Note: the PDK is modified. The flow below ran on IHP SG13G2 with a modified .lib file, in which the cells' delays, pin capacitances and power were randomly rescaled. The results are therefore not those of the original IHP SG13G2. The other PDK files (.lef, .gds, wire RC) are unchanged.

`config.mk`:
```
export PLATFORM = ihp-sg13g2
export DESIGN_NAME = crc_gen_flat
export DESIGN_NICKNAME = d
export VERILOG_FILES = /design/src/rtl/crc_gen_pkg.sv /design/src/rtl/crc_gen_if.sv /design/src/rtl/crc_gen_lfsr.sv /design/src/rtl/crc_gen.sv /design/src/flat_wrapper.sv
export SDC_FILE = /design/constraint.sdc
export NUM_CORES = 1
export LEC_CHECK = 0
export BUFFER_PORTS_ARGS = -buffer_cell sg13g2_buf_2
export CORE_UTILIZATION = 53
export CTS_BUF_LIST = sg13g2_buf_8
export CTS_CLUSTER_SIZE = 6
export DETAILED_ROUTE_END_ITERATION = 10
export LIB_FILES = /design/modified/sg13g2_stdcell_typ_1p20V_25C.lib
export PLACE_DENSITY = 0.72
export SLEW_MARGIN = 20
export SYNTH_ARGS = -nofsm -noshare
export SYNTH_HDL_FRONTEND = slang
export SYNTH_SLANG_ARGS = --single-unit
```
`constraint.sdc`:
```
create_clock -name clk -period 3.5 [get_ports clk]
set_input_delay 0.35 -clock clk [delete_from_list [all_inputs] [get_ports clk]]
set_output_delay 0.35 -clock clk [all_outputs]
set_load 0.03 [all_outputs]
```
`src/rtl/crc_gen_pkg.sv`:
```
// ============================================================================
// Module      : crc_gen_pkg
// Description : Shared types and constants for the serial CRC stage
//               (packet types, field lengths, CRC polynomials/residuals,
//               crc_gen state encodings).
// Revision    : 1.0 - initial release
// ============================================================================
`default_nettype none

package crc_gen_pkg;

  // Packet-type encodings shared with the bit-stream encoder
  typedef enum logic [1:0] {
    PKT_NONE   = 2'b00,
    PKT_TOKEN  = 2'b01,
    PKT_HSHAKE = 2'b10,
    PKT_DATA   = 2'b11
  } pkt_type_e;

  // Pass-through field lengths (bits never enter the CRC)
  localparam int SYNC_BITS = 8;
  localparam int PID_BITS  = 8;

  // CRC generators and the residuals a receiver sees over payload+CRC
  localparam int          CRC5_W         = 5;
  localparam int          CRC16_W        = 16;
  localparam logic [4:0]  CRC5_POLY      = 5'b00101;
  localparam logic [15:0] CRC16_POLY     = 16'h8005;
  localparam logic [4:0]  CRC5_RESIDUAL  = 5'b01100;
  localparam logic [15:0] CRC16_RESIDUAL = 16'h800D;

  // crc_gen state encodings
  localparam logic [2:0] ST_IDLE     = 3'd0;
  localparam logic [2:0] ST_SYNC     = 3'd1;
  localparam logic [2:0] ST_PID      = 3'd2;
  localparam logic [2:0] ST_BODY     = 3'd3;
  localparam logic [2:0] ST_APPEND   = 3'd4;
  localparam logic [2:0] ST_WAIT_END = 3'd5;

endpackage

`default_nettype wire

```
`src/rtl/crc_gen_if.sv`:
```
// ============================================================================
// Module      : crc_gen_if
// Description : Serial packet bus between encoder, CRC stage and bit stuffer.
//               master = stream source/sink environment, slave = crc_gen.
// Revision    : 1.0 - initial release
// ============================================================================
`default_nettype none

interface crc_gen_if;

  logic [1:0] pkt_in;
  logic       endr;
  logic       s_in;
  logic       s_out;
  logic       s_valid;
  logic       pkt_end;
  logic       busy;

  modport master (
    output pkt_in,
    output endr,
    output s_in,
    input  s_out,
    input  s_valid,
    input  pkt_end,
    input  busy
  );

  modport slave (
    input  pkt_in,
    input  endr,
    input  s_in,
    output s_out,
    output s_valid,
    output pkt_end,
    output busy
  );

endinterface

`default_nettype wire

```
`src/rtl/crc_gen_lfsr.sv`:
```
// ============================================================================
// Module      : crc_lfsr
// Description : Serial CRC LFSR, MSB-first feedback, parameterised width and
//               generator polynomial. ld_init reloads the seed, en shifts din.
// Revision    : 1.0 - initial release
// ============================================================================
`default_nettype none

module crc_lfsr #(
  parameter int           W    = 5,
  parameter logic [W-1:0] POLY = '0,
  parameter logic [W-1:0] INIT = '1
) (
  input  logic         clk,
  input  logic         rst_n,
  input  logic         ld_init,
  input  logic         en,
  input  logic         din,
  output logic [W-1:0] q
);

  logic w_fb;

  assign w_fb = din ^ q[W-1];

  // Seed on reload, otherwise shift one bit per enabled cycle
  always_ff @(posedge clk or negedge rst_n) begin
    if (!rst_n) begin
      q <= INIT;
    end else if (ld_init) begin
      q <= INIT;
    end else if (en) begin
      q <= {q[W-2:0], 1'b0} ^ (w_fb ? POLY : '0);
    end
  end

endmodule

`default_nettype wire

```
`src/rtl/crc_gen.sv`:
```
// ============================================================================
// Module      : crc_gen
// Description : Serial CRC stage. Forwards SYNC/PID/payload with one cycle of
//               latency, computes CRC5 (token) or CRC16 (data) over the
//               payload, appends the complemented CRC MSB first directly after
//               the last payload bit and then pulses pkt_end.
//               Optional build macro: CRC_ERR_INJECT_EN adds input crc_corrupt,
//               which inverts the final appended CRC bit.
// Revision    : 1.0 - initial release
// ============================================================================
`default_nettype none

module crc_gen
  import crc_gen_pkg::*;
(
  input  logic       clk,
  input  logic       rst_n,
`ifdef CRC_ERR_INJECT_EN
  input  logic       crc_corrupt,
`endif
  crc_gen_if.slave   bus
);

  localparam logic [4:0] c_sync_last  = 5'(SYNC_BITS - 1);
  localparam logic [4:0] c_pid_last   = 5'(PID_BITS - 1);
  localparam logic [4:0] c_crc5_last  = 5'(CRC5_W - 1);
  localparam logic [4:0] c_crc16_last = 5'(CRC16_W - 1);

  logic [2:0]  r_state;
  pkt_type_e   r_type;
  logic [4:0]  r_cnt;
  logic        r_s_out;
  logic        r_s_valid;
  logic        r_pkt_end;
  logic        r_wait_first;
  logic        r_corrupt;
  logic [15:0] r_shift;

  logic        w_start;
  logic        w_en5;
  logic        w_en16;
  logic [4:0]  w_crc5;
  logic [15:0] w_crc16;
  logic [15:0] w_crc_out;
  logic        w_append_last;
  logic        w_corrupt;

`ifdef CRC_ERR_INJECT_EN
  assign w_corrupt = crc_corrupt;
`else
  assign w_corrupt = 1'b0;
`endif

  assign w_start = (r_state == ST_IDLE) && (bus.pkt_in != PKT_NONE);
  assign w_en5   = (r_state == ST_BODY) && !bus.endr && (r_type == PKT_TOKEN);
  assign w_en16  = (r_state == ST_BODY) && !bus.endr && (r_type == PKT_DATA);

  // Complemented CRC left-aligned so both widths shift out of bit 15
  assign w_crc_out = (r_type == PKT_TOKEN) ? {~w_crc5, 11'b0} : ~w_crc16;

  assign w_append_last = (r_type == PKT_TOKEN) ? (r_cnt == c_crc5_last)
                                               : (r_cnt == c_crc16_last);

  crc_lfsr #(
    .W    (CRC5_W),
    .POLY (CRC5_POLY)
  ) u_crc5 (
    .clk     (clk),
    .rst_n   (rst_n),
    .ld_init (w_start),
    .en      (w_en5),
    .din     (bus.s_in),
    .q       (w_crc5)
  );

  crc_lfsr #(
    .W    (CRC16_W),
    .POLY (CRC16_POLY)
  ) u_crc16 (
    .clk     (clk),
    .rst_n   (rst_n),
    .ld_init (w_start),
    .en      (w_en16),
    .din     (bus.s_in),
    .q       (w_crc16)
  );

  // Packet sequencer; all stream outputs are registered here
  always_ff @(posedge clk or negedge rst_n) begin
    if (!rst_n) begin
      r_state      <= ST_IDLE;
      r_type       <= PKT_NONE;
      r_cnt        <= 5'd0;
      r_s_out      <= 1'b0;
      r_s_valid    <= 1'b0;
      r_pkt_end    <= 1'b0;
      r_wait_first <= 1'b0;
      r_corrupt    <= 1'b0;
      r_shift      <= 16'h0;
    end else begin
      // pkt_end trails WAIT_END entry by one cycle so it follows the last bit
      r_pkt_end    <= r_wait_first;
      r_wait_first <= 1'b0;
      r_s_valid    <= 1'b0;
      r_s_out      <= 1'b0;
      case (r_state)
        ST_IDLE: begin
          if (w_start) begin
            r_type    <= pkt_type_e'(bus.pkt_in);
            r_cnt     <= 5'd0;
            r_corrupt <= 1'b0;
            r_state   <= ST_SYNC;
          end
        end
        ST_SYNC: begin
          if (bus.endr) begin
            r_cnt        <= 5'd0;
            r_wait_first <= 1'b1;
            r_state      <= ST_WAIT_END;
          end else begin
            r_s_out   <= bus.s_in;
            r_s_valid <= 1'b1;
            if (r_cnt == c_sync_last) begin
              r_cnt   <= 5'd0;
              r_state <= ST_PID;
            end else begin
              r_cnt <= r_cnt + 5'd1;
            end
          end
        end
        ST_PID: begin
          if (bus.endr) begin
            r_cnt        <= 5'd0;
            r_wait_first <= 1'b1;
            r_state      <= ST_WAIT_END;
          end else begin
            r_s_out   <= bus.s_in;
            r_s_valid <= 1'b1;
            if (r_cnt == c_pid_last) begin
              r_cnt <= 5'd0;
              if (r_type == PKT_HSHAKE) begin
                r_wait_first <= 1'b1;
                r_state      <= ST_WAIT_END;
              end else begin
                r_state <= ST_BODY;
              end
            end else begin
              r_cnt <= r_cnt + 5'd1;
            end
          end
        end
        ST_BODY: begin
          if (bus.endr) begin
            // First CRC bit leaves now so it abuts the last payload bit
            r_s_out   <= w_crc_out[15];
            r_s_valid <= 1'b1;
            r_shift   <= {w_crc_out[14:0], 1'b0};
            r_cnt     <= 5'd1;
            r_corrupt <= w_corrupt;
            r_state   <= ST_APPEND;
          end else begin
            r_s_out   <= bus.s_in;
            r_s_valid <= 1'b1;
          end
        end
        ST_APPEND: begin
          r_s_valid <= 1'b1;
          r_shift   <= {r_shift[14:0], 1'b0};
          if (w_append_last) begin
            r_s_out      <= r_shift[15] ^ r_corrupt;
            r_cnt        <= 5'd0;
            r_wait_first <= 1'b1;
            r_state      <= ST_WAIT_END;
          end else begin
            r_s_out <= r_shift[15];
            r_cnt   <= r_cnt + 5'd1;
          end
        end
        ST_WAIT_END: begin
          if (!bus.endr) begin
            r_state <= ST_IDLE;
          end
        end
        default: begin
          r_state <= ST_IDLE;
        end
      endcase
    end
  end

  assign bus.s_out   = r_s_out;
  assign bus.s_valid = r_s_valid;
  assign bus.pkt_end = r_pkt_end;
  assign bus.busy    = (r_state != ST_IDLE);

endmodule

`default_nettype wire

```
`src/flat_wrapper.sv`:
```
// flat-port wrapper written by rule: the top's interface ports become plain ports
module crc_gen_flat import crc_gen_pkg::*;
  (clk, rst_n, bus_pkt_in, bus_endr, bus_s_in, bus_s_out, bus_s_valid, bus_pkt_end, bus_busy);
  crc_gen_if bus_i ();
  input  logic clk;
  input  logic rst_n;
  input wire logic [$bits(bus_i.pkt_in)-1:0] bus_pkt_in;
  input wire logic [$bits(bus_i.endr)-1:0] bus_endr;
  input wire logic [$bits(bus_i.s_in)-1:0] bus_s_in;
  output wire logic [$bits(bus_i.s_out)-1:0] bus_s_out;
  output wire logic [$bits(bus_i.s_valid)-1:0] bus_s_valid;
  output wire logic [$bits(bus_i.pkt_end)-1:0] bus_pkt_end;
  output wire logic [$bits(bus_i.busy)-1:0] bus_busy;
  assign bus_i.pkt_in = bus_pkt_in;
  assign bus_i.endr = bus_endr;
  assign bus_i.s_in = bus_s_in;
  assign bus_s_out = bus_i.s_out;
  assign bus_s_valid = bus_i.s_valid;
  assign bus_pkt_end = bus_i.pkt_end;
  assign bus_busy = bus_i.busy;
  crc_gen u_core (.clk(clk), .rst_n(rst_n), .bus(bus_i));
endmodule
```
`ihp-sg13g2_excerpts/config.mk`:
```
# From ihp-sg13g2/config.mk (excerpt)
# A value set with ?= is a default, which the design's own settings replace.
export DONT_USE_CELLS += \
sg13g2_lgcp_1 \
sg13g2_sighold \
sg13g2_slgcp_1 \
sg13g2_dfrbp_2
export CORE_MARGIN ?= 17.5
export PLACE_DENSITY ?= 0.65
export MIN_ROUTING_LAYER    ?= Metal2
export MAX_ROUTING_LAYER    ?= Metal5
```
`ihp-sg13g2_excerpts/tech.lef`:
```
# From ihp-sg13g2/lef/sg13g2_tech.lef (excerpt)
LAYER Metal1
  TYPE ROUTING ;
  DIRECTION HORIZONTAL ;
  PITCH 0.42 ;
  WIDTH 0.16 ;
END Metal1
LAYER Metal2
  TYPE ROUTING ;
  DIRECTION VERTICAL ;
  PITCH 0.48 ;
  WIDTH 0.20 ;
END Metal2
LAYER Metal3
  TYPE ROUTING ;
  DIRECTION HORIZONTAL ;
  PITCH 0.42 ;
  WIDTH 0.20 ;
END Metal3
LAYER Metal4
  TYPE ROUTING ;
  DIRECTION VERTICAL ;
  PITCH 0.48 ;
  WIDTH 0.20 ;
END Metal4
LAYER Metal5
  TYPE ROUTING ;
  DIRECTION HORIZONTAL ;
  PITCH 0.42 ;
  WIDTH 0.20 ;
END Metal5
# From ihp-sg13g2/lef/sg13g2_stdcell.lef (excerpt)
SITE CoreSite
  CLASS CORE ;
  SIZE 0.48 BY 3.78 ;
END CoreSite
```
`ihp-sg13g2_excerpts/setRC.tcl`:
```
# From ihp-sg13g2/setRC.tcl (excerpt)
# kohm/um and pF/um, for estimates until the routed wires are extracted.
set_layer_rc -layer Metal2 -resistance 2.53519E-03 -capacitance 1.69121E-04
set_layer_rc -layer Metal3 -resistance 1.54329E-03 -capacitance 1.82832E-04
set_layer_rc -layer Metal4 -resistance 6.31424E-04 -capacitance 1.66454E-04
set_layer_rc -layer Metal5 -resistance 6.84051E-04 -capacitance 8.57431E-05
set_wire_rc -signal -resistance 2.07259E-03 -capacitance 1.73072E-04
set_wire_rc -clock -resistance 2.48603E-03 -capacitance 1.44812E-04
```
`ihp-sg13g2_excerpts/modified/cells.lib`:
```
/* modified .lib (not the original values) */
/* An excerpt, not the whole library; the values are the modified ones that the flow read. It holds,
   for a selection of cell families, the type with the most instances after synthesis of run 1. It
   also covers part of the worst setup path after synthesis of run 1. Some of that path's arcs have
   their delay table, with only the index points near the path's slews and loads. Further tables are
   examples, with their first few index points only. Everything else is left out. */
/* /design/modified/sg13g2_stdcell_typ_1p20V_25C.lib (modified) */
library (sg13g2_stdcell_typ_1p20V_25C) {
  delay_model : table_lookup;
  capacitive_load_unit (1,pf);
  leakage_power_unit : "1pW";
  time_unit : "1ns";
  voltage_unit : "1V";
  input_threshold_pct_fall : 50;
  input_threshold_pct_rise : 50;
  nom_voltage : 1.2;
  output_threshold_pct_fall : 50;
  output_threshold_pct_rise : 50;
  slew_lower_threshold_pct_fall : 20;
  slew_lower_threshold_pct_rise : 20;
  slew_upper_threshold_pct_fall : 80;
  slew_upper_threshold_pct_rise : 80;
  power_lut_template (POWER_7x7ds1) {
    variable_1 : input_transition_time;
    variable_2 : total_output_net_capacitance;
  }
  lu_table_template (TIMING_DELAY_7x7ds1) {
    variable_1 : input_net_transition;
    variable_2 : total_output_net_capacitance;
  }
  power_lut_template (passive_POWER_7x1ds1) {
    variable_1 : input_transition_time;
  }
  cell (sg13g2_a21oi_1) {
    area : 9.072;
    cell_leakage_power : 104.174;
    pin (Y) {
      direction : "output";
      function : "!((A1*A2)+B1)";
      timing () {
        related_pin : "A1";
        timing_sense : negative_unate;
        timing_type : combinational;
        cell_rise (TIMING_DELAY_7x7ds1) {
          index_1 ("0.0186, 0.0966, 0.174");
          index_2 ("0.001, 0.0234");
          values ( \
            "0.0473793, 0.18049", \
            "0.0733743, 0.213274", \
            "0.087604, 0.240837" \
          );
        }
      }
      internal_power () {
        related_pin : "B1";
        rise_power (POWER_7x7ds1) {
          index_1 ("0.0186, 0.0966");
          index_2 ("0.001, 0.0234, 0.039");
          values ( \
            "0.00222683, 0.00267113, 0.00263014", \
            "0.0021678, 0.00242401, 0.0024717" \
          );
        }
      }
    }
    pin (A1) {
      direction : "input";
      capacitance : 0.00310434;
      rise_capacitance : 0.0030755;
      fall_capacitance : 0.00313318;
    }
    pin (A2) {
      direction : "input";
      capacitance : 0.00314097;
      rise_capacitance : 0.00318869;
      fall_capacitance : 0.00309325;
    }
    pin (B1) {
      direction : "input";
      capacitance : 0.00296464;
      rise_capacitance : 0.00303726;
      fall_capacitance : 0.00289202;
    }
  }
  cell (sg13g2_and2_1) {
    area : 9.072;
    cell_leakage_power : 125.225;
    pin (X) {
      direction : "output";
      function : "(A*B)";
      timing () {
        related_pin : "A";
        timing_sense : positive_unate;
        timing_type : combinational;
        cell_rise (TIMING_DELAY_7x7ds1) {
          index_1 ("0.0186, 0.0966, 0.174");
          index_2 ("0.001, 0.0234, 0.039");
          values ( \
            "0.0808829, 0.1648, 0.218118", \
            "0.120154, 0.205259, 0.258484", \
            "0.145925, 0.232038, 0.285539" \
          );
        }
      }
    }
    pin (A) {
      direction : "input";
      capacitance : 0.0022883;
      rise_capacitance : 0.00228993;
      fall_capacitance : 0.00228667;
    }
    pin (B) {
      direction : "input";
      capacitance : 0.00228251;
      rise_capacitance : 0.00233055;
      fall_capacitance : 0.00223447;
    }
  }
  cell (sg13g2_buf_1) {
    area : 7.2576;
    cell_leakage_power : 88.2536;
    pin (X) {
      direction : "output";
      function : "A";
    }
    pin (A) {
      direction : "input";
      capacitance : 0.0024671;
      rise_capacitance : 0.00249908;
      fall_capacitance : 0.00243511;
    }
  }
  cell (sg13g2_buf_4) {
    area : 14.5152;
    pin (X) {
      direction : "output";
      function : "A";
      timing () {
        related_pin : "A";
        timing_sense : positive_unate;
        timing_type : combinational;
        cell_fall (TIMING_DELAY_7x7ds1) {
          index_1 ("0.0186, 0.0966, 0.174");
          index_2 ("0.001, 0.0936, 0.156");
          values ( \
            "0.063069, 0.127912, 0.16368", \
            "0.100844, 0.166706, 0.202631", \
            "0.12577, 0.193739, 0.229633" \
          );
        }
      }
    }
    pin (A) {
      direction : "input";
      capacitance : 0.00403534;
      rise_capacitance : 0.00420653;
      fall_capacitance : 0.00386417;
    }
  }
  cell (sg13g2_dfrbpq_1) {
    area : 48.9888;
    cell_leakage_power : 581.988;
    pin (Q) {
      direction : "output";
      function : "IQ";
      timing () {
        related_pin : "CLK";
        timing_sense : non_unate;
        timing_type : rising_edge;
        cell_rise (TIMING_DELAY_7x7ds1) {
          index_1 ("0.0186, 0.0966, 0.174");
          index_2 ("0.001, 0.0234");
          values ( \
            "0.143807, 0.203832", \
            "0.178372, 0.238926", \
            "0.201988, 0.26243" \
          );
        }
      }
    }
    pin (CLK) {
      direction : "input";
      capacitance : 0.00340671;
      rise_capacitance : 0.0036523;
      fall_capacitance : 0.00312018;
      internal_power () {
        rise_power (passive_POWER_7x1ds1) {
          index_1 ("0.0186, 0.0966, 0.174");
          values ( \
            "0.0133666, 0.0128992, 0.0129311" \
          );
        }
      }
    }
    pin (D) {
      direction : "input";
      capacitance : 0.00174613;
      rise_capacitance : 0.00173372;
      fall_capacitance : 0.00175856;
    }
    pin (RESET_B) {
      direction : "input";
      capacitance : 0.00625659;
      rise_capacitance : 0.00626881;
      fall_capacitance : 0.00624641;
    }
    ff (IQ,IQN) {
      clear : "RESET_B'";
      clocked_on : "CLK";
      next_state : "D";
    }
  }
  cell (sg13g2_inv_1) {
    area : 5.4432;
    cell_leakage_power : 106.475;
    pin (Y) {
      direction : "output";
      function : "!(A)";
      timing () {
        related_pin : "A";
        timing_sense : negative_unate;
        timing_type : combinational;
        cell_rise (TIMING_DELAY_7x7ds1) {
          index_1 ("0.0186, 0.0966, 0.174");
          index_2 ("0.001, 0.0234, 0.039");
          values ( \
            "0.0240607, 0.0993294, 0.14992", \
            "0.0466051, 0.149033, 0.20164", \
            "0.0578674, 0.188405, 0.247147" \
          );
        }
      }
    }
    pin (A) {
      direction : "input";
      capacitance : 0.00252336;
      rise_capacitance : 0.0025689;
      fall_capacitance : 0.00247782;
    }
  }
  cell (sg13g2_mux2_1) {
    area : 18.144;
    cell_leakage_power : 371.972;
    pin (X) {
      direction : "output";
      function : "(!S*A0)+(S*A1)";
      timing () {
        related_pin : "A0";
        timing_sense : positive_unate;
        timing_type : combinational;
        cell_rise (TIMING_DELAY_7x7ds1) {
          index_1 ("0.0186, 0.0966, 0.174");
          index_2 ("0.001, 0.0234, 0.039");
          values ( \
            "0.0730967, 0.138437, 0.179507", \
            "0.105955, 0.171603, 0.212762", \
            "0.128315, 0.194789, 0.236081" \
          );
        }
      }
    }
    pin (A0) {
      direction : "input";
      capacitance : 0.00344788;
      rise_capacitance : 0.00350053;
      fall_capacitance : 0.00339522;
    }
    pin (A1) {
      direction : "input";
      capacitance : 0.00357692;
      rise_capacitance : 0.00362936;
      fall_capacitance : 0.00352448;
    }
    pin (S) {
      direction : "input";
      capacitance : 0.00626238;
      rise_capacitance : 0.00631977;
      fall_capacitance : 0.006205;
    }
  }
  cell (sg13g2_nand2_1) {
    area : 7.2576;
    cell_leakage_power : 69.8712;
    pin (Y) {
      direction : "output";
      function : "!(A*B)";
      internal_power () {
        related_pin : "B";
        rise_power (POWER_7x7ds1) {
          index_1 ("0.0186, 0.0966, 0.174");
          index_2 ("0.001, 0.0234");
          values ( \
            "0.00245523, 0.00264093", \
            "0.00226322, 0.00246959", \
            "0.00240965, 0.00239197" \
          );
        }
      }
    }
    pin (A) {
      direction : "input";
      capacitance : 0.00328996;
      rise_capacitance : 0.00333751;
      fall_capacitance : 0.00324241;
    }
    pin (B) {
      direction : "input";
      capacitance : 0.00339506;
      rise_capacitance : 0.00352947;
      fall_capacitance : 0.00326063;
    }
  }
  cell (sg13g2_nand4_1) {
    area : 10.8864;
    pin (Y) {
      direction : "output";
      function : "!(A*B*C*D)";
      timing () {
        related_pin : "D";
        timing_sense : negative_unate;
        timing_type : combinational;
        cell_fall (TIMING_DELAY_7x7ds1) {
          index_1 ("0.0966, 0.174");
          index_2 ("0.001, 0.0234");
          values ( \
            "0.180598, 0.481375", \
            "0.20999, 0.520304" \
          );
        }
      }
    }
    pin (A) {
      direction : "input";
      capacitance : 0.00327297;
      rise_capacitance : 0.00330882;
      fall_capacitance : 0.00323712;
    }
    pin (B) {
      direction : "input";
      capacitance : 0.00343179;
      rise_capacitance : 0.00354196;
      fall_capacitance : 0.00332161;
    }
    pin (C) {
      direction : "input";
      capacitance : 0.00345314;
      rise_capacitance : 0.0035778;
      fall_capacitance : 0.00332848;
    }
    pin (D) {
      direction : "input";
      capacitance : 0.00341925;
      rise_capacitance : 0.00355825;
      fall_capacitance : 0.00328026;
    }
  }
  cell (sg13g2_nor2_1) {
    area : 7.2576;
    cell_leakage_power : 83.7527;
    pin (Y) {
      direction : "output";
      function : "!(A+B)";
    }
    pin (A) {
      direction : "input";
      capacitance : 0.00301027;
      rise_capacitance : 0.00298206;
      fall_capacitance : 0.00303849;
    }
    pin (B) {
      direction : "input";
      capacitance : 0.00288987;
      rise_capacitance : 0.00296284;
      fall_capacitance : 0.00281689;
    }
  }
  cell (sg13g2_nor2b_2) {
    area : 12.7008;
    pin (Y) {
      direction : "output";
      function : "!(A+!B_N)";
      timing () {
        related_pin : "A";
        timing_sense : negative_unate;
        timing_type : combinational;
        cell_rise (TIMING_DELAY_7x7ds1) {
          index_1 ("0.0186, 0.0966");
          index_2 ("0.001, 0.0468");
          values ( \
            "0.0384024, 0.208648", \
            "0.0641316, 0.252804" \
          );
        }
      }
    }
    pin (A) {
      direction : "input";
      capacitance : 0.00561493;
      rise_capacitance : 0.0057697;
      fall_capacitance : 0.00546018;
    }
    pin (B_N) {
      direction : "input";
      capacitance : 0.00265367;
      rise_capacitance : 0.00269777;
      fall_capacitance : 0.00260956;
    }
  }
  cell (sg13g2_o21ai_1) {
    area : 9.072;
    cell_leakage_power : 108.91;
    pin (Y) {
      direction : "output";
      function : "!((A1+A2)*B1)";
      timing () {
        related_pin : "A1";
        timing_sense : negative_unate;
        timing_type : combinational;
        cell_rise (TIMING_DELAY_7x7ds1) {
          index_1 ("0.0186, 0.0966");
          index_2 ("0.001, 0.0234");
          values ( \
            "0.110288, 0.368985", \
            "0.157325, 0.422453" \
          );
        }
      }
    }
    pin (A1) {
      direction : "input";
      capacitance : 0.00323669;
      rise_capacitance : 0.00332561;
      fall_capacitance : 0.00314776;
    }
    pin (A2) {
      direction : "input";
      capacitance : 0.00320698;
      rise_capacitance : 0.00338644;
      fall_capacitance : 0.00302751;
    }
    pin (B1) {
      direction : "input";
      capacitance : 0.00308124;
      rise_capacitance : 0.00316764;
      fall_capacitance : 0.00299485;
    }
  }
  cell (sg13g2_or4_1) {
    area : 14.5152;
    cell_leakage_power : 186.163;
    pin (X) {
      direction : "output";
      function : "(A+B+C+D)";
      timing () {
        related_pin : "A";
        timing_sense : positive_unate;
        timing_type : combinational;
        cell_rise (TIMING_DELAY_7x7ds1) {
          index_1 ("0.0186, 0.0966");
          index_2 ("0.001, 0.0234");
          values ( \
            "0.0790335, 0.160513", \
            "0.129437, 0.210738" \
          );
        }
      }
    }
    pin (A) {
      direction : "input";
      capacitance : 0.00320893;
      rise_capacitance : 0.00322526;
      fall_capacitance : 0.0031926;
    }
    pin (B) {
      direction : "input";
      capacitance : 0.00309647;
      rise_capacitance : 0.00313999;
      fall_capacitance : 0.00305295;
    }
    pin (C) {
      direction : "input";
      capacitance : 0.00305584;
      rise_capacitance : 0.00311906;
      fall_capacitance : 0.00299264;
    }
    pin (D) {
      direction : "input";
      capacitance : 0.00295404;
      rise_capacitance : 0.00308335;
      fall_capacitance : 0.00282473;
    }
  }
  cell (sg13g2_xnor2_1) {
    area : 14.5152;
    cell_leakage_power : 255.145;
    pin (Y) {
      direction : "output";
      function : "!(A^B)";
      timing () {
        related_pin : "A";
        timing_sense : non_unate;
        timing_type : combinational;
        cell_rise (TIMING_DELAY_7x7ds1) {
          index_1 ("0.0186, 0.0966");
          index_2 ("0.001, 0.0234, 0.039");
          values ( \
            "0.070171, 0.240475, 0.356488", \
            "0.1057, 0.281972, 0.398454" \
          );
        }
      }
    }
    pin (A) {
      direction : "input";
      capacitance : 0.00573423;
      rise_capacitance : 0.00576808;
      fall_capacitance : 0.00570037;
    }
    pin (B) {
      direction : "input";
      capacitance : 0.00519008;
      rise_capacitance : 0.0052118;
      fall_capacitance : 0.00516835;
    }
  }
}
```
(results with the modified .lib)
[Word-level counts from Yosys, hierarchy flattened]
Index checks and enable logic that the tools add are counted.
Word-level totals
  register bits: 52
  input port bits: 6
  output and inout port bits: 4
  logic and storage cells: 97
Cells by class
  add/subtract/negate cells: 1
  equal/unequal tests: 17
  muxes and demuxes: 41
  bitwise gates (word level): 7
  reduce and logical (&&, ||, !) cells: 20
Operators with widths (count)
  16-bit two-way mux: 5
  5-bit two-way mux: 7
  16-bit one-hot mux with 2 select lines: 1
  3-bit two-way mux: 10
  5-bit one-hot mux with 4 select lines: 1
  3-bit one-hot mux with 6 select lines: 1
  16-bit inverter: 1
  16-bit bitwise XOR: 1
  1-bit two-way mux: 12
  5-bit by 3-bit equality test with 1-bit output, second input constant: 2
  2-bit nonzero test: 5
  3-bit by 2-bit equality test with 1-bit output, second input constant: 2
  3-bit equality test, second input constant: 2
  2-bit inequality test, second input constant: 3
  3-bit by 2-bit inequality test with 1-bit output, second input constant: 2
  1-bit one-hot mux with 3 select lines: 2
  3-bit AND reduction: 2
  6-bit AND reduction: 1
  5-bit by 1-bit adder with 5-bit output, second input constant: 1
  5-bit by 4-bit equality test with 1-bit output, second input constant: 1
  5-bit inverter: 1
  5-bit by 3-bit bitwise XOR with 5-bit output: 1
  2-bit equality test, second input constant: 2
  1-bit logical AND: 4
  other kinds (11): 16

[Longest topological paths before layout]
Gate-level depths: netlist of run 1.
  depth after elaboration: 5
  depth in mapped cells: 7

[By module]
A second synthesis of run 1 with hierarchy kept.
Second synthesis, totals
  cells, all modules: 320
  area, all modules: 4918.6 µm²
Modules (own cells, without submodules)
  crc_gen: times used 1, cells an instance 206, area an instance 3107.8 µm²
  crc_lfsr (u_core.u_crc16): times used 1, cells an instance 87, area an instance 1373.5 µm²
  crc_lfsr (u_core.u_crc5): times used 1, cells an instance 27, area an instance 437.3 µm²

[Worst setup path after synthesis of run 1]
Ideal clock, no wire load.
  path kind: input-to-reg
  from: input bus_endr
  to: register u_core.u_crc16.q[0]
  setup time: 0.133 ns
  arrival: 1.171 ns
  data required time: 3.367 ns
  path slack: 2.196 ns
  stages: 6
  path buffers: 3
  cell sequence: buf_2 -> nor2b_2 -> nand4_1 -> buf_2 -> buf_4 -> o21ai_1
On the way
  word-level cells in the longest chain between the ends: 4
Ends and longest elaborated chain
  from (decl): line flat_wrapper.sv:8  | input wire logic [$bits(bus_i.endr)-1:0] bus_endr;
  1-bit logical NOT: line crc_gen.sv:56  | assign w_en16 = (r_state == ST_BODY) && !bus.endr && (r_type == PKT_DATA);
  1-bit logical AND (2 in series): line crc_gen.sv:56
  2-bit nonzero test (no source line)
  to (signal assigned): line crc_gen_lfsr.sv:33  | q <= {q[W-2:0], 1'b0} ^ (w_fb ? POLY : '0);
  to (decl): line crc_gen_lfsr.sv:19  | output logic [W-1:0] q
No other way between the ends.
A chain may end at the register's enable or synchronous reset.

[Worst setup path in the final report of run 1]
  from: register u_core.r_state[0]
  to: register u_core.u_crc16.q[12]
On the way
  word-level cells in the longest chain between the ends: 4
  elaborated cells on any way between the ends: 7
  classes of those cells: eq/ne (1); mux (1); reduce/logical (5)
Ends and longest elaborated chain
  from (decl): line crc_gen.sv:29  | logic [2:0] r_state;
  from (signal assigned): line crc_gen.sv:91  | r_state <= ST_IDLE;
  from (signal assigned): line crc_gen.sv:112  | r_state <= ST_SYNC;
  from (signal assigned): line crc_gen.sv:119  | r_state <= ST_WAIT_END;
  3-bit by 2-bit equality test with 1-bit output: line crc_gen.sv:56
  1-bit logical AND (2 in series): line crc_gen.sv:56
  2-bit nonzero test (no source line)
Several ways; a longest one is shown, not always the timed one.

[Cells and area after synthesis of run 1, for the excerpt's cell types]
Cells by type
  dfrbpq_1: count 50, area 2449.4 µm²
  a21oi_1: count 41, area 372.0 µm²
  nand2_1: count 37, area 268.5 µm²
  o21ai_1: count 21, area 190.5 µm²
  inv_1: count 20, area 108.9 µm²
  nor2_1: count 19, area 137.9 µm²
  mux2_1: count 11, area 199.6 µm²
  buf_1: count 10, area 72.6 µm²
  xnor2_1: count 6, area 87.1 µm²
  and2_1: count 4, area 36.3 µm²
  buf_4: count 3, area 43.5 µm²
  nand4_1: count 3, area 32.7 µm²
  or4_1: count 2, area 29.0 µm²
  nor2b_2: count 1, area 12.7 µm²
  types not in the excerpt (20): count 69, area 709.1 µm²
  total: count 297, area 4749.8 µm²

[Worst setup path after synthesis of run 1, arc by arc]
Ideal clock, no wire load.
Start of the path
  path kind: input-to-reg
  arrival at the input port: 0.3500 ns
Arc by arc
  buf_2: arc A to X, edge in and out fall to fall, input transition 0.0000 ns, fanout 9, load 0.0281 pF, arc delay 0.0895 ns, output arrival 0.4395 ns
  nor2b_2: arc A to Y, edge in and out fall to rise, input transition 0.0551 ns, fanout 6, load 0.0192 pF, arc delay 0.1216 ns, output arrival 0.5612 ns
  nand4_1: arc D to Y, edge in and out rise to fall, input transition 0.1259 ns, fanout 1, load 0.0028 pF, arc delay 0.2163 ns, output arrival 0.7774 ns
  buf_2: arc A to X, edge in and out fall to fall, input transition 0.1317 ns, fanout 10, load 0.0332 pF, arc delay 0.1544 ns, output arrival 0.9319 ns
  buf_4: arc A to X, edge in and out fall to fall, input transition 0.0653 ns, fanout 10, load 0.0319 pF, arc delay 0.1075 ns, output arrival 1.0394 ns
  o21ai_1: arc A1 to Y, edge in and out fall to rise, input transition 0.0406 ns, fanout 1, load 0.0017 pF, arc delay 0.1320 ns, output arrival 1.1714 ns
At the end point
  arrival: 1.1714 ns
  data required time: 3.3673 ns
  path slack: 2.1959 ns

(results with the modified .lib)
==> results of run 1 <==
metrics by stage:
stage	cells	power [mW]
after floorplan	297	1.50
after global placement	317	1.58
after detailed placement	317	1.59
after CTS	332	2.05
after global routing	332	2.12
final	332	2.05
where the power goes:
group / total (mW) / internal [mW] / switching, mW
clock network: 0.457 / 0.300 / 0.157
logic: 0.425 / 0.193 / 0.232
registers: 1.16 / 1.11 / 0.0546
total: 2.05 / 1.60 / 0.443
logic make-up after synthesis:
family,share of synthesized area [%]
AO/OA/AOI/OAI,14.5
XOR/XNOR,2.14
buffers and inverters,6.15
flip-flops,51.6
multiplexers,4.20
AND/OR/NAND/NOR,21.5
cells in the mapped netlist:
cell,instances
nand3b_1,1
and2_1,4
dfrbpq_1,50
nand4_1,3
nand2b_2,2
nand2_2,2
and4_1,1
inv_1,20
buf_8,1
xnor2_1,6
nor3_1,13
nor2_2,1
mux2_1,11
nor2b_1,7
inv_2,1
nor2b_2,1
and3_1,1
buf_1,10
or4_1,2
a21oi_1,41
or3_1,1
nor3_2,1
a22oi_1,9
o21ai_1,21
nand2_1,37
a21o_1,1
or2_1,2
nand3_1,14
xor2_1,1
a221oi_1,1
nor2_1,19
buf_4,3
nand2b_1,5
buf_2,4
final cells by class:
type	count	area (µm²)	area share, %
timing repair buffer	38	292	5.72
inverter	21	116	2.27
sequential	50	2450	47.9
multi-input combinational	208	2010	39.3
clock buffer	9	212	4.15
clock inverter	6	32.7	0.639
registers in the layout, indices dropped and copies added (netlist names):
| register | count |
|---|---|
| u_core.r_wait_first | 1 |
| u_core.bus.s_out | 1 |
| u_core.u_crc5.q | 5 |
| u_core.r_cnt | 5 |
| u_core.bus.pkt_end | 1 |
| u_core.u_crc16.q | 16 |
| u_core.r_shift | 15 |
| u_core.r_state | 3 |
| u_core.r_type | 2 |
| u_core.bus.s_valid | 1 |
layout by cell type, fill, tap and decap left out, types with 2 or more instances in the layout:
cell       n
xnor2_1    6
buf_8      9
nor2_1    19
buf_1     29
or2_1      2
or4_1      2
dfrbpq_1  50
o21ai_1   21
a21oi_1   41
nand4_1    3
a22oi_1    9
nand2b_2   2
nand2_2    2
mux2_1    11
and2_1     4
nand2_1   37
nor3_1    13
nand2b_1   5
nand3_1   14
inv_1     26
buf_2      9
nor2b_1    7
metal layers:
layer   share of wire (%)  up-vias  track usage, %  wire length [µm]
Metal1                  -     1109               -                 -
Metal2                 49      936            15.8              3620
Metal3                 47       52            10.1              3450
Metal4                3.5        0               0               254
Metal5                  0        -               0                 0
final timing paths:
kind,from,end,slack (ns),depth (start not counted)
min in group asynchronous,rst_n,u_core.u_crc16.q[7]$_DFFE_PN1P_,0.34,1
worst max-delay path,u_core.r_state[0]$_DFFE_PN0P_,u_core.u_crc16.q[12]$_DFFE_PN1P_,1.81,6
worst max register to register,u_core.r_state[0]$_DFFE_PN0P_,u_core.u_crc16.q[12]$_DFFE_PN1P_,1.81,6
worst min-delay path,u_core.r_wait_first$_DFF_PN0_,u_core.bus.pkt_end$_DFF_PN0_,0.18,0
worst min register to register,u_core.r_wait_first$_DFF_PN0_,u_core.bus.pkt_end$_DFF_PN0_,0.18,0
max in group asynchronous,rst_n,u_core.r_wait_first$_DFF_PN0_,2.28,4
==> results.yml, run 1 <==
die:
  fp.dieH_um: 130
  dieArea_um2: 16800
  fp-row-count: 24
  die_width_um: 130
  start_util_pct: 55.7
  io_pins: 10
  taps: 0
  fp.coreArea_um2: 8530
setup_path:
  critPathKind: "reg -> reg"
  endpoint_kind: "flop"
  crit_buf_inv: 2
  critical_path_arrival_ns: 1.75
  cp_slowest_cell: "nand4_1"
  start_kind: "flop"
  path_max_fanout: 8
  critical_path.most_common_cell: "buf_1"
  slowest_delay_ns: 0.51
  crit_required_ns: 3.56
  crit_family: "simple AND/OR/NAND/NOR gates"
  cp_cell_sequence: "nor2b_1 -> nand4_1 -> buf_1 -> buf_1 -> nand2_1 -> a21oi_1"
logic_synthesis:
  synth_top_cells_by_area: "dfrbpq_1 (52%), a21oi_1 (7.8%), nand2_1 (5.7%)"
  synth_top_cell_area_share_pct: 51.6
  yosysWarnings: 1
  synthCells: 297
  syn_nets: 303
  yosysTopAreaCell: "dfrbpq_1"
  syn_avg_cell_area_um2: 16.0
  synth-seq-area-share_pct: 51.6
  synth_cell_types: 34
  synth_area_um2: 4750
  synth-seq-cells: 50
place:
  dp_slack_ns: 1.74
  dpl.hpwl_mm: 5.50
  placedInstanceArea_um2: 4870
  io_buffers: 9
  gp_congestion: 0.459
sta:
  final.min_clock_period_ns: 1.69
  worst_slew_pin_slew_ns: 0.445
  clock_skew_ns: 0.00329
  fin_crit_sh_pct: 48.2
  max_freq_ghz: 0.593
  setup_viol: 0
  layout_setup_ws_ns: 1.81
  hold_viol: 0
  fin_tns_setup_ns: 0
  slew_headroom_pct: 82.2
  drv_fanout: 0
  rsz0062_at_grt: "no"
  holdWs_ns: 0.179
  slew_violations: 0
clock_tree:
  clk_pin_slew_ns: 0.03
  postCtsSetupRepairBufs: 0
  post_cts_resized: 0
  cts_buffers: 9
  htreeDepth: 3
  clk_latency_ns: 0.18
  cts_hold_buffers: 0
  cts-root-buf: "buf_8"
  clockBufferDepth: 2
  cts.sinks: 50
  tritoncts: "done"
detailed_routing:
  drc: 0
  ant_nets: 0
  viasPerCell: 6.32
  wl_per_cell_um: 22.1
  dr_total_vias: 2097
  drt_iter0_drc: 114
  drt_first_pass_iters: 4
  wl_mm: 7.33
power:
  leakagePower_nw: 218
  peakVddDrop_uv: 3260
  power_density_nw_per_um2: 400
global_routing:
  grt_pass1_vias: 2079
  grt_usage_pct: 6.28
  antenna_found_initial: 0
  grt_pass1_wl_mm: 12.2
  grt_max_degree: 9
  grt.overflow.total: 0
cells_and_area:
  fin_nets: 334
  fill_cells: 456
  post-route-util_pct: 59.9
  diodes: 0
  drive_above_1_share_pct: 7.83
  design_area_um2: 5110
  synthToLayoutAreaGrowth_pct: 7.60
hold_path:
  min-delay-path-class: "reg -> reg"
run_status:
  status: "finished, final reports clean"
run:
  drv_cap: 0
Note: power is estimated with default switching activity, not from simulation.
==> inputs of run 2 (changes only) <==
Clock period 3.5 ns to 1.7 ns, I/O delays scaled along.
(results with the modified .lib)
==> run 2 against run 1 <==
Core utilization grew 0.57 points. Die area is the same. Total power grew 110%. Design area grew 0.96%. Final cell count grew 1.8%. Sequential share of layout area shrank 0.45 points. Critical path depth shrank 1. Critical endpoint is now u_core.u_crc5.q[1]$_DFFE_PN1P_. Critical path type unchanged. Hold slack gained 0.0013 ns. Global-route usage is essentially flat. Register-to-register slack lost 1.6 ns.
==> results.yml, run 2 (synthesis results as in run 1) <==
clock_tree:
  post_cts_resized: 0
  cts_hold_buffers: 0
  cts.sinks: 50
  cts-root-buf: "buf_8"
  postCtsSetupRepairBufs: 0
  clk_latency_ns: 0.18
  clk_pin_slew_ns: 0.03
  tritoncts: "done"
  htreeDepth: 3
  clockBufferDepth: 2
  cts_buffers: 9
sta:
  hold_viol: 0
  layout_setup_ws_ns: 0.257
  setup_viol: 0
  slew_violations: 0
  slew_headroom_pct: 85.6
  clock_skew_ns: 0.00339
  drv_fanout: 0
  worst_slew_pin_slew_ns: 0.361
  final.min_clock_period_ns: 1.44
  max_freq_ghz: 0.693
  fin_crit_sh_pct: 84.9
  fin_tns_setup_ns: 0
  rsz0062_at_grt: "no"
detailed_routing:
  wl_per_cell_um: 21.7
  dr_total_vias: 2091
  viasPerCell: 6.19
  drc: 0
  drt_first_pass_iters: 4
  ant_nets: 0
  drt_iter0_drc: 125
  wl_mm: 7.33
place:
  placedInstanceArea_um2: 4920
  gp_congestion: 0.459
  dp_slack_ns: 0.270
  io_buffers: 9
  dp_cells: 323
  dpl.hpwl_mm: 5.63
cells_and_area:
  top_register: "u_core.u_crc16.q"
  largest_reg_flops: 16
  drive_above_1_share_pct: 8.58
  final_cell_mix: "dfrbpq_1 (50), a21oi_1 (41), nand2_1 (37), buf_1 (32), inv_1 (26)"
  synthToLayoutAreaGrowth_pct: 8.63
  reg.largest.list: "u_core.u_crc16.q: 16 flops, u_core.r_shift: 15 flops"
  diodes: 0
  final_common_cell: "dfrbpq_1"
  design_area_um2: 5160
  stdcell_count: 338
  fin_nets: 340
setup_path:
  start_kind: "flop"
  cp_slowest_cell: "nand3_1"
  critical_path.most_common_cell: "nand3_1"
  reg2reg_depth: 5
  critical_path_arrival_ns: 1.50
  reg2reg_slack_ns: 0.26
  slowest_delay_ns: 0.42
  crit-reg2reg-capture: "u_core.u_crc5.q[1]$_DFFE_PN1P_"
  path_max_fanout: 6
  crit_required_ns: 1.76
  critPathKind: "reg -> reg"
  cp_cell_sequence: "nor2b_2 -> nand3_1 -> buf_1 -> nand3_1 -> o21ai_1"
  r2r_start: "u_core.r_state[1]$_DFFE_PN0P_"
  endpoint_kind: "flop"
global_routing:
  antenna_found_initial: 0
  grt_usage_pct: 6.29
  grt_pass1_wl_mm: 12.3
  grt_pass1_vias: 2114
  grt_max_degree: 9
  grt.overflow.total: 0
hold_path:
  min_to: "u_core.bus.pkt_end$_DFF_PN0_"
  hold_start: "u_core.r_wait_first$_DFF_PN0_"
  hold_depth: 0
  min-delay-path-class: "reg -> reg"
power:
  peakVddDrop_uv: 8060
  power_density_nw_per_um2: 817
  swShare_pct: 21.5
  p_switching_mw: 0.907
  intPower_mw: 3.31
  leakagePower_nw: 216
  seq_power_share_pct: 56.8
  p_clk_share_pct: 22.2
  combPwrFrac_pct: 21.0
  total_power_mw: 4.21
die:
  dieArea_um2: 16800
  fp.dieH_um: 130
  die_width_um: 130
  taps: 0
  io_pins: 10
  start_util_pct: 55.7
  fp.coreArea_um2: 8530
  fp-row-count: 24
run_status:
  status: "finished, final reports clean"
run:
  drv_cap: 0
-- run 2: critical path, delay by kind of cell, from the launching register on --
family	cells	cell delay (ns)
compound gates	1	0.11
buf+inv	1	0.20
flops	1	0.22
simple gates	3	0.79
-- run 2: cell type report --
class                   instances  area (µm²)
inverters                      21         116
clock buffers                   9         212
repair buffers                 44         341
multi-input cells             208        2010
flip-flops and latches         50        2450
fillers                       453        3370
clock inverters                 6        32.7
-- run 2: how the worst max path moves through the flow --
stage	start	end	slack [ns]	depth (start not counted)
after detailed placement	u_core.r_state[1]$_DFFE_PN0P_	u_core.u_crc5.q[2]$_DFFE_PN1P_	0.27	5
after floorplan	u_core.r_state[2]$_DFFE_PN0P_	u_core.u_crc16.q[10]$_DFFE_PN1P_	0.45	6
final	u_core.r_state[1]$_DFFE_PN0P_	u_core.u_crc5.q[1]$_DFFE_PN1P_	0.26	5
after CTS	u_core.r_state[1]$_DFFE_PN0P_	u_core.u_crc5.q[2]$_DFFE_PN1P_	0.28	5
after global routing	u_core.r_cnt[1]$_DFFE_PN0P_	u_core.r_wait_first$_DFF_PN0_	0.13	5
after global placement	u_core.r_cnt[1]$_DFFE_PN0P_	u_core.r_wait_first$_DFF_PN0_	0.31	5
-- run 2: power groups by stage --
stage	clock network (mW)	logic, mW	registers, mW
after floorplan	0	0.688	2.40
after global placement	0	0.873	2.40
after detailed placement	0	0.882	2.41
after CTS	0.950	0.884	2.39
after global routing	0.993	0.965	2.42
final	0.936	0.885	2.39
-- run 2: per-layer routing --
layer   vias to the layer above  routed length (µm)  GRT usage (%)
Metal3                       28                3430           10.0
Metal5                        -                   0              0
Metal2                      937                3770           15.7
Metal4                        0                 130          0.221
Metal1                     1126                   -              -
-- run 2: through the flow --
stage	utilization (%)	hold WS (ns)
after floorplan	-	0.170
after global placement	57.6	0.170
after detailed placement	57.6	0.173
after CTS	60.5	0.182
after global routing	60.5	0.191
final	60.5	0.180
==> inputs of run 3 (changes only) <==
Clock period 1.7 ns to 1.4 ns, I/O delays scaled along.
(results with the modified .lib)
==> run 3 against run 2 <==
Largest power group unchanged. Final cell count increased by 4.4%. Highest routed layer unchanged. Hold slack worse by 0.0022 ns. Sequential cell count stayed put. Sequential share of layout area shrank 1.5 points.
==> results.yml, run 3 (synthesis results as in run 1) <==
detailed_routing:
  viasPerCell: 6.11
  wl_mm: 7.56
  drt_iter0_drc: 139
  dr_total_vias: 2158
  top_layer_used: "Metal4"
  ant_nets: 0
  metal2_length_mm: 3.98
  route.metal3.wl_mm: 3.43
  drc: 0
  wl_metal4_um: 146
  wl_per_cell_um: 21.4
  drt_first_pass_iters: 4
cells_and_area:
  largest_reg_flops: 16
  top_register: "u_core.u_crc16.q"
  drive_above_1_share_pct: 11.0
  fin_nets: 355
  diodes: 0
  multi_input_area_um2: 2020
  fill_cells: 455
  final_cell_mix: "dfrbpq_1 (50), buf_1 (42), a21oi_1 (41), nand2_1 (36), inv_1 (26)"
  post-route-util_pct: 62.4
  final_common_cell: "dfrbpq_1"
  synthToLayoutAreaGrowth_pct: 12.1
  design_area_um2: 5320
  stdcell_count: 353
  register_area_um2: 2450
  reg.largest.list: "u_core.u_crc16.q: 16 flops, u_core.r_shift: 15 flops"
place:
  placedInstanceArea_um2: 5040
  dp_slack_ns: 0.0198
  io_buffers: 9
  gp_congestion: 0.454
  dpl.hpwl_mm: 5.77
  dp_cells: 336
setup_path:
  start_kind: "flop"
  path_max_fanout: 7
  critical_path_arrival_ns: 1.34
  crit_required_ns: 1.45
  endpoint_kind: "flop"
  critPathKind: "reg -> reg"
sta:
  max_freq_ghz: 0.774
  fin_crit_sh_pct: 92.3
  final.min_clock_period_ns: 1.29
  drv_fanout: 0
  layout_setup_ws_ns: 0.108
  hold_viol: 0
  worst_slew_pin_slew_ns: 0.323
  fin_tns_setup_ns: 0
  holdWs_ns: 0.178
  rsz0062_at_grt: "no"
  slew_headroom_pct: 87.1
  slew_violations: 0
  setup_viol: 0
  clock_skew_ns: 0.00404
global_routing:
  grt.overflow.total: 0
  antenna_found_initial: 0
  grt_pass1_vias: 2138
  grt_max_degree: 9
  grt_usage_pct: 6.37
  grt_pass1_wl_mm: 12.4
die:
  io_pins: 10
  fp.dieH_um: 130
  die_width_um: 130
  fp-row-count: 24
  start_util_pct: 55.7
  dieArea_um2: 16800
  taps: 0
  fp.coreArea_um2: 8530
clock_tree:
  cts_buffers: 9
  cts.sinks: 50
  clk_pin_slew_ns: 0.03
  clockBufferDepth: 2
  htreeDepth: 3
  clk_latency_ns: 0.18
  cts_hold_buffers: 0
  tritoncts: "done"
  cts-root-buf: "buf_8"
hold_path:
  min-delay-path-class: "reg -> reg"
power:
  power_density_nw_per_um2: 990
  peakVddDrop_uv: 7570
  total_power_mw: 5.27
  leakagePower_nw: 208
run_status:
  status: "finished, final reports clean"
run:
  drv_cap: 0
[run 3: critical path, cell delays in order, from the launching register on]
cell      delay, ns
dfrbpq_1       0.22
nor2b_2        0.21
nand4_1        0.23
buf_2          0.16
buf_1          0.15
o21ai_1        0.19
[run 3: cell type report]
class                           count  area share, %
Sequential cell                    50           46.0
Multi-Input combinational cell    208           38.0
Timing Repair Buffer               59           9.17
Clock buffer                        9           3.99
Inverter                           21           2.18
Clock inverter                      6          0.613
[run 3: what timing repair did]
item | in CTS | in global routing
endpoints found under the setup margin | 0 | 25
setup buffers | 0 | 2
resized for setup | 0 | 9
[run 3: worst paths after layout]
check                                                   start                                to  slack [ns]  depth (start not counted)
min in group asynchronous                               rst_n  u_core.u_crc16.q[13]$_DFFE_PN1P_        0.21                          1
max in group asynchronous                               rst_n       u_core.r_cnt[1]$_DFFE_PN0P_        0.81                          3
worst min register to register  u_core.r_wait_first$_DFF_PN0_      u_core.bus.pkt_end$_DFF_PN0_        0.18                          0
worst max-delay path            u_core.r_state[1]$_DFFE_PN0P_   u_core.u_crc16.q[0]$_DFFE_PN1P_        0.11                          5
worst min-delay path            u_core.r_wait_first$_DFF_PN0_      u_core.bus.pkt_end$_DFF_PN0_        0.18                          0
worst max register to register  u_core.r_state[1]$_DFFE_PN0P_   u_core.u_crc16.q[0]$_DFFE_PN1P_        0.11                          5
[run 3: report_power, final]
part           switching (mW)  internal, mW
sequential              0.116          2.77
clock                   0.393         0.750
combinational           0.630         0.610
[run 3: per-layer routing]
layer,global-route usage (%),vias up
Metal1,-,1154
Metal2,16.3,964
Metal3,9.99,40
Metal4,0,0
Metal5,0,-
